[config.mk]
export PLATFORM = ihp-sg13g2
export DESIGN_NAME = imem_writer
export DESIGN_NICKNAME = d
export VERILOG_FILES = /design/src/rtl/imem_writer_pkg.sv /design/src/rtl/imem_writer_word_packer.sv /design/src/rtl/imem_writer.sv
export SDC_FILE = /design/constraint.sdc
export NUM_CORES = 1
export LEC_CHECK = 0
export ABC_AREA = 0
export BUFFER_PORTS_ARGS = -buffer_cell sg13g2_buf_2
export CAP_MARGIN = 20
export CELL_PAD_IN_SITES_DETAIL_PLACEMENT = 1
export CELL_PAD_IN_SITES_GLOBAL_PLACEMENT = 1
export CORE_AREA = 18 18 167 170
export DETAILED_ROUTE_END_ITERATION = 7
export DIE_AREA = 0 0 185 188
export HOLD_SLACK_MARGIN = 0.08
export PLACE_DENSITY_LB_ADDON = 0.15
export RECOVER_POWER = 100
export SLEW_MARGIN = 10
export SYNTH_ARGS = -nofsm -noshare
export SYNTH_HDL_FRONTEND = slang
export SYNTH_HIERARCHICAL = 1
export SYNTH_SLANG_ARGS = --single-unit
[constraint.sdc]
create_clock -name clk -period 4.4 [get_ports clk]
set_input_delay 0.22 -clock clk [delete_from_list [all_inputs] [get_ports clk]]
set_output_delay 0.22 -clock clk [all_outputs]
set_load 0.01 [all_outputs]
[src/rtl/imem_writer_pkg.sv]
// Shared types and constants for the instruction-RAM loader.
package imem_writer_pkg;

  localparam int unsigned DEPTH_DEFAULT  = 128;
  localparam int unsigned ADDR_W_DEFAULT = 7;
  localparam int unsigned BYTE_W         = 8;
  localparam int unsigned WORD_W         = 32;
  localparam int unsigned BYTES_PER_WORD = WORD_W / BYTE_W;
  localparam int unsigned LANE_W         = 2;
  localparam int unsigned LEN_W          = 8;

  typedef enum logic [1:0] {
    ST_IDLE   = 2'd0,
    ST_RECV   = 2'd1,
    ST_WRITE  = 2'd2,
    ST_FINISH = 2'd3
  } state_e;

endpackage

[src/rtl/imem_writer_word_packer.sv]
// Assembles a little-endian 32-bit word from a byte stream; o_word already
// contains the byte presented this cycle so the completing byte needs no extra cycle.
module word_packer
  import imem_writer_pkg::*;
(
  input  logic              clk,
  input  logic              reset,
  input  logic              i_byte_valid,
  input  logic [BYTE_W-1:0] i_byte,
  input  logic              i_clear,
  output logic [WORD_W-1:0] o_word,
  output logic              o_word_full
);

  logic [WORD_W-1:0] r_word;
  logic [LANE_W-1:0] r_lane;
  logic [WORD_W-1:0] w_word;

  always_comb begin
    w_word = r_word;
    case (r_lane)
      2'd0:    w_word[7:0]   = i_byte;
      2'd1:    w_word[15:8]  = i_byte;
      2'd2:    w_word[23:16] = i_byte;
      default: w_word[31:24] = i_byte;
    endcase
  end

  assign o_word      = w_word;
  assign o_word_full = i_byte_valid && (r_lane == LANE_W'(BYTES_PER_WORD - 1));

  always_ff @(posedge clk or negedge reset) begin
    if (!reset) begin
      r_word <= '0;
      r_lane <= '0;
    end else if (i_clear) begin
      r_word <= '0;
      r_lane <= '0;
    end else if (i_byte_valid) begin
      r_word <= w_word;
      r_lane <= r_lane + LANE_W'(1);
    end
  end

endmodule

[src/rtl/imem_writer.sv]
// Loads a byte stream into instruction RAM word by word, holding the CPU via busy
// and reporting an XOR checksum of the written words on completion.
module imem_writer
  import imem_writer_pkg::*;
#(
  parameter int unsigned DEPTH  = DEPTH_DEFAULT,
  parameter int unsigned ADDR_W = ADDR_W_DEFAULT
) (
  input  logic              clk,
  input  logic              reset,
  input  logic              start,
  input  logic [LEN_W-1:0]  length,
  input  logic              abort,
  input  logic              in_valid,
  input  logic [BYTE_W-1:0] in_data,
  output logic              in_ready,
  output logic              we,
  output logic [ADDR_W-1:0] waddr,
  output logic [WORD_W-1:0] wdata,
  output logic              busy,
  output logic              done,
  output logic              error,
  output logic [WORD_W-1:0] checksum
);

  state_e            r_state;
  state_e            w_state_nxt;
  logic              w_load;
  logic              w_cap;
  logic              w_commit;
  logic              w_inc;
  logic              w_err;
  logic              w_last;
  logic              w_len_big;
  logic              w_byte_valid;
  logic              w_clear;
  logic              w_word_full;
  logic [WORD_W-1:0] w_word;

  logic [LEN_W-1:0]  r_len;
  logic [ADDR_W-1:0] r_word_cnt;
  logic [ADDR_W-1:0] r_waddr;
  logic [WORD_W-1:0] r_wdata;
  logic [WORD_W-1:0] r_checksum;
  logic              r_we;
  logic              r_in_ready;
  logic              r_busy;
  logic              r_done;
  logic              r_error;

  assign w_byte_valid = in_valid && r_in_ready;
  assign w_clear      = (r_state == ST_IDLE) || (r_state == ST_FINISH);
  assign w_last       = (32'(r_word_cnt) + 32'd1) == 32'(r_len);
  assign w_len_big    = 32'(length) > DEPTH;

  word_packer u_packer (
    .clk          (clk),
    .reset        (reset),
    .i_byte_valid (w_byte_valid),
    .i_byte       (in_data),
    .i_clear      (w_clear),
    .o_word       (w_word),
    .o_word_full  (w_word_full)
  );

  // Next-state and datapath control
  always_comb begin
    w_state_nxt = r_state;
    w_load      = 1'b0;
    w_cap       = 1'b0;
    w_commit    = 1'b0;
    w_inc       = 1'b0;
    w_err       = 1'b0;
    case (r_state)
      ST_IDLE: begin
        if (start) begin
          if (length == '0) begin
            w_state_nxt = ST_FINISH;
          end else if (w_len_big) begin
            w_err = 1'b1;
          end else begin
            w_load      = 1'b1;
            w_state_nxt = ST_RECV;
          end
        end
      end
      ST_RECV: begin
        if (abort) begin
          w_state_nxt = ST_IDLE;
        end else if (w_word_full) begin
          w_cap       = 1'b1;
          w_state_nxt = ST_WRITE;
        end
      end
      ST_WRITE: begin
        if (abort) begin
          w_state_nxt = ST_IDLE;
        end else begin
          w_commit = 1'b1;
          if (w_last) begin
            w_state_nxt = ST_FINISH;
          end else begin
            w_inc       = 1'b1;
            w_state_nxt = ST_RECV;
          end
        end
      end
      ST_FINISH: w_state_nxt = ST_IDLE;
      default:   w_state_nxt = ST_IDLE;
    endcase
  end

  always_ff @(posedge clk or negedge reset) begin
    if (!reset) begin
      r_state <= ST_IDLE;
    end else begin
      r_state <= w_state_nxt;
    end
  end

  // Status outputs registered from the next state so they line up with it
  always_ff @(posedge clk or negedge reset) begin
    if (!reset) begin
      r_in_ready <= 1'b0;
      r_busy     <= 1'b0;
      r_we       <= 1'b0;
      r_done     <= 1'b0;
      r_error    <= 1'b0;
    end else begin
      r_in_ready <= (w_state_nxt == ST_RECV);
      r_busy     <= (w_state_nxt == ST_RECV) || (w_state_nxt == ST_WRITE);
      r_we       <= (w_state_nxt == ST_WRITE);
      r_done     <= (w_state_nxt == ST_FINISH);
      r_error    <= w_err;
    end
  end

  always_ff @(posedge clk or negedge reset) begin
    if (!reset) begin
      r_len      <= '0;
      r_word_cnt <= '0;
      r_waddr    <= '0;
      r_wdata    <= '0;
      r_checksum <= '0;
    end else begin
      if (w_load) begin
        r_len      <= length;
        r_word_cnt <= '0;
        r_checksum <= '0;
      end
      if (w_cap) begin
        r_waddr <= r_word_cnt;
        r_wdata <= w_word;
      end
      if (w_commit) begin
        r_checksum <= r_checksum ^ r_wdata;
      end
      if (w_inc) begin
        r_word_cnt <= r_word_cnt + ADDR_W'(1);
      end
    end
  end

  // An abort during the write cycle suppresses the strobe itself
  assign we       = r_we && !abort;
  assign in_ready = r_in_ready;
  assign busy     = r_busy;
  assign done     = r_done;
  assign error    = r_error;
  assign waddr    = r_waddr;
  assign wdata    = r_wdata;
  assign checksum = r_checksum;

endmodule

==> results of run 1 <==
## cell type report
cell class,instances,area [sq um],share of cell area
Multi-Input combinational cell,371,4430,0.328
Clock buffer,49,1500,0.111
Inverter,9,49.0,0.00363
Sequential cell,127,6220,0.461
Timing Repair Buffer,157,1280,0.0950
Clock inverter,1,5.44,0.000403
## cell families after synthesis
logic type	after synthesis	share of synthesized area
flops	127	0.564
compound gates	39	0.0373
buf+inv	38	0.0345
simple gates	190	0.143
mux	103	0.171
xor+xnor	39	0.0513
## through the flow
step	hold slack [ns]	util	cell area [sq um]
finish	0.0921	0.617	13500
global route	0.0816	0.617	13500
CTS	0.0870	0.624	13600
detailed placement	0.292	0.546	11900
global placement	0.287	0.546	11900
floorplan	0.276	-	11000
## registers in the layout, summed over array words and instances (netlist names), 2 cells and up
name and count:
checksum 32, r_len 8, r_state 2, r_word_cnt 7, u_packer/r_lane 2, u_packer/r_word 32, waddr 7, wdata 32
## what timing repair did
action                                 in CTS  in global routing
setup endpoints to repair                   0                  0
endpoints found under the hold margin      13                  0
resized for setup                           0                  0
hold buffers                               12                  0
## worst max path at each step
| stage | from | endpoint |
|---|---|---|
| 5_1_grt | length[1] | checksum[25] |
| 4_1_cts | in_ready | wdata[1] |
| 3_5_place_dp | in_valid | wdata[21] |
| 6_report | r_word_cnt[0] | r_word_cnt[4] |
| 2_1_floorplan | in_valid | wdata[10] |
| 3_3_place_gp | in_valid | wdata[1] |
## where the power goes
group	switching, mW	internal (mW)	total, mW
clock	0.435	1.08	1.51
sequential	0.0124	1.59	1.60
combinational	0.0692	0.0533	0.123
## synth_stat cells (all sizes together) (2+ instances only)
master / count
dfrbpq: 127
nor4: 3
nor2: 39
nand3: 4
nor3: 6
nor2b: 35
xnor2: 5
inv: 9
a21o: 7
or2: 6
nand4: 2
and3: 2
and2: 6
nand2b: 11
a21oi: 14
a22oi: 6
mux2: 103
buf: 29
xor2: 34
nand3b: 3
nand2: 72
o21ai: 8
a221oi: 4
## worst max-delay path, cell delays in order, from the launching register on
cell,delay [ns]
dfrbpq_1,0.23
buf_1,0.16
and4_1,0.26
and2_1,0.12
a22oi_1,0.10
o21ai_1,0.34
and3_1,0.28
a21o_1,0.15
## per-layer routing
metal   global-route usage  wire length (um)  vias to the layer above
Metal4                   0                77                        0
Metal3               0.137              9500                       24
Metal2               0.231             12700                     2095
Metal1                   -                 -                     2269
Metal5                   0                 0                        -
==> results.tsv, run 1 <==
metric	value	unit
run status	finished, violations left	
failing checks	fanout limit	
Tapcells	0	
syn_area_per_cell	20.6	sq um
synth warn	4	
initial antenna violation count	0	
Overall Power	3.24	mW
layout cell share with drive strength beyond 1	0.112	
number of global-route vias before repair	4935	
Clock Path Buffers	3	
Detailed Route WL	22.3	mm
H-Tree Level Count	5	
VDD IR max	0.00336	V
Synth area leaders	dfrbpq_1, mux2_1, nand2_1, xor2_1, nor2b_1	
Yosys top cell by area	dfrbpq_1	
fin nets	736	
Hold Crit Start	in_data[7]	
Placement Setup Slack	2.54	ns
DP Cell Count	652	
CTS tree	built	
Clock Skew	0.0147	ns
R2R Setup Slk	2.63	ns
Worst setup SP type	flip-flop	
Synth Register Bits	127	
Mapped Cells	536	
GP Congestion	0.521	
largest net degree at the start of global routing	17	
setup TNS	0	ns
pwr dens	240	nW/um^2
vias after detailed routing	4388	
Pleak	557	nW
period utilization	0.401	
FF-to-FF End	r_word_cnt[4]	
unrepaired setup endpoints after global routing	no	
worst reg2reg path startpoint	r_word_cnt[0]	
HPWL after DPL	16.2	mm
Global Route Usage Sum	0.0897	
most frequent cells in the layout	dfrbpq_1, buf_1, mux2_1	
Final Worst Setup Slack	2.63	ns
Worst slew margin	0.790	
area grow syn2layout	22.2	%
critical path class	flip-flop to flip-flop	
Slew @ Worst Pin	0.528	ns
crit path time final	1.77	ns
I/O pins	97	
worst r2r path cells	7	
wire per inst	31.2	um
Mapped Area	11000	sq um
max-fanout violation count	1	
WHS Endpoint	u_packer/r_word[31]	
die area	34800	sq um
CP max FO	7	
Max Fclk	566	MHz
overall die height	188	um
Post CTS Setup Buffer Count	0	
clock root cell	buf_8	
Ant. Diodes	0	
Max Slew Vio Count	0	
Final Non-Filler Cells	714	
DRC Markers	0	
Initial Util	0.505	
CTS clk-pin slew, worst paths	0.02	ns
Hold Vio Cnt, Final	0	
via density per instance	6.15	
later-pin clock latency in the skew report	0.38	ns
sequential area share after synthesis	0.564	
worst path required time	4.64	ns
Port Buffers	96	
Max-Cap Viols	0	
drt pass-1 iters	4	
endpoints failing setup	0	
die extent in x	185	um
clk sinks	127	
Netlist cell types	33	
DRT iter0 DRCs	208	
WHS Path Cells	3	
FP Rows	39	
crit path DAT	2.01	ns
Hold Path Class	primary input to flip-flop	
syn_nets	557	
remaining antenna violation count	0	
Synth Flop Type	dfrbpq_1	
first-pass GRT wire length	35.8	mm
# fillers	1286	
core area	21900	sq um
GR Overflow Total	0	
CTS Buf Count	49	
top cell type's share of synthesized area	0.564	
Worst setup EP type	flip-flop	
Note: power is estimated with default switching activity, not from simulation.
==> run 2, diff against run 1 <==
--- a/config.mk
+++ b/config.mk
@@ -10,9 +10,9 @@
 export CAP_MARGIN = 20
 export CELL_PAD_IN_SITES_DETAIL_PLACEMENT = 1
 export CELL_PAD_IN_SITES_GLOBAL_PLACEMENT = 1
-export CORE_AREA = 18 18 167 170
+export CORE_AREA = 18 18 173 176
 export DETAILED_ROUTE_END_ITERATION = 7
-export DIE_AREA = 0 0 185 188
+export DIE_AREA = 0 0 191 194
 export HOLD_SLACK_MARGIN = 0.08
 export PLACE_DENSITY_LB_ADDON = 0.15
 export RECOVER_POWER = 100
==> constraint.sdc (replaced) <==
create_clock -name clk -period 1.8 [get_ports clk]
set_input_delay 0.09 -clock clk [delete_from_list [all_inputs] [get_ports clk]]
set_output_delay 0.09 -clock clk [all_outputs]
set_load 0.01 [all_outputs]
==> run 2 against run 1 <==
The run still ends with fanout limit unresolved. Combinational power increased to 2.6 times the previous value. Wire length increased by 1.9%. Sequential cell count unchanged. Register-to-register slack got worse by 2.5 ns. Critical path type unchanged. Critical endpoint is now r_word_cnt[1]. Largest cell class unchanged. Largest power group unchanged. Highest routed layer unchanged.
==> results.tsv, run 2 (same netlist as run 1, synthesis figures left out) <==
metric	value	unit
run status	finished, violations left	
failing checks	fanout limit	
die extent in x	191	um
clock root cell	buf_8	
largest net degree at the start of global routing	17	
most common cell after layout, fill and taps aside	buf_1	
max-fanout violation count	1	
WHS Path Cells	3	
H-Tree Level Count	5	
CTS tree	built	
Slew @ Worst Pin	0.442	ns
Sw Share	0.161	
most frequent cells in the layout	buf_1, dfrbpq_1, mux2_1	
worst reg2reg path startpoint	r_word_cnt[0]	
GP Congestion	0.508	
sequential share of power	0.494	
drt pass-1 iters	4	
layout cell share with drive strength beyond 1	0.110	
Tapcells	0	
NetSw	1.28	mW
Hold Path Class	primary input to flip-flop	
launch point of the worst path	r_word_cnt[0]	
routed wl Metal3	9.79	mm
fin nets	752	
GR Overflow Total	0	
crit path DAT	1.88	ns
remaining antenna violation count	0	
first-pass GRT wire length	35.5	mm
Port Buffers	96	
unrepaired setup endpoints after global routing	no	
VDD IR max	0.0116	V
Global Route Usage Sum	0.0853	
wire per inst	31.1	um
Max-Cap Viols	0	
worst path required time	2.05	ns
Worst setup EP type	flip-flop	
via density per instance	6.03	
fin util	0.571	
Multi-input gate area	4430	sq um
FP Rows	41	
DR top layer	Metal4	
DRT iter0 DRCs	214	
overall die height	194	um
later-pin clock latency in the skew report	0.37	ns
Routed Metal2 length	12.7	mm
post-CTS sizing	0	
critical path class	flip-flop to flip-flop	
Detailed Route WL	22.7	mm
Initial Util	0.461	
Clock Skew	0.00551	ns
pwr dens	580	nW/um^2
Max Fclk	613	MHz
CTS Buf Count	49	
core area	24000	sq um
Clock power frac	0.466	
Post CTS Setup Buffer Count	0	
I/O pins	97	
# hold bufs at CTS	21	
Max Slew Vio Count	0	
Comb pwr share	0.040	
Hold Vio Cnt, Final	0	
cell internal pwr	6.66	mW
initial antenna violation count	0	
Worst slew margin	0.824	
HPWL after DPL	16.8	mm
DR WL Metal4	196	um
# fillers	1469	
Final Non-Filler Cells	730	
Clock Path Buffers	3	
CTS clk-pin slew, worst paths	0.02	ns
vias after detailed routing	4404	
Pleak	676	nW
crit path time final	1.63	ns
FF/Latch Area	6220	sq um
period utilization	0.906	
clk sinks	127	
Hold Crit Start	length[1]	
DRC Markers	0	
worst r2r path cells	7	
CP max FO	7	
Worst setup SP type	flip-flop	
area grow syn2layout	24.0	%
number of global-route vias before repair	4921	
endpoints failing setup	0	
setup TNS	0	ns
Ant. Diodes	0	
DP Cell Count	659	
die area	37100	sq um
run 2: changes by cell type in the layout (fill, tap and decap cells not counted), sizes merged:
| cell | change |
|---|---|
| dlygate4sd3 | +9 |
| buf | +7 |
run 2: critical path, cell delays in order, from the launching register on:
cell      delay, ns
dfrbpq_1       0.24
buf_1          0.15
nand2_1        0.16
nor3_1         0.16
a221oi_1       0.12
a22oi_1        0.28
and3_1         0.26
a21o_1         0.13
run 2: final cells by class:
type | count | area share
sequential | 127 | 0.455
multi-input combinational | 371 | 0.323
clock buffer | 49 | 0.110
timing repair buffer | 173 | 0.108
inverter | 9 | 0.00358
clock inverter | 1 | 0.000398
run 2: metal layers:
metal,up-vias,track usage
Metal3,37,0.128
Metal2,2075,0.224
Metal4,0,0
Metal5,-,0
Metal1,2292,-
run 2: final timing paths:
check	slack (ns)	to
min in group asynchronous	0.45	checksum[5]
max reg2reg	0.17	r_word_cnt[1]
max in group asynchronous	0.80	u_packer/r_word[5]
max	0.17	r_word_cnt[1]
min reg2reg	0.30	u_packer/r_word[28]
min	0.30	r_len[1]
run 2: per-stage QoR:
step | hold slack [ns] | power (mW) | area, sq um | setup slack [ns]
after floorplan | 0.185 | 4.11 | 11000 | 0.339
after global placement | 0.262 | 4.23 | 12000 | 0.331
after detailed placement | 0.265 | 4.24 | 12000 | 0.218
after CTS | 0.250 | 7.97 | 13800 | 0.205
after global routing | 0.283 | 8.14 | 13700 | 0.0641
final | 0.299 | 7.94 | 13700 | 0.169
run 2: power groups by stage:
stage	Clock (mW)	Sequential [mW]	Combinational, mW
2_1_floorplan	0	3.94	0.172
3_3_place_gp	0	3.95	0.286
3_5_place_dp	0	3.95	0.294
4_1_cts	3.73	3.92	0.323
5_1_grt	3.87	3.92	0.349
6_report	3.70	3.92	0.317
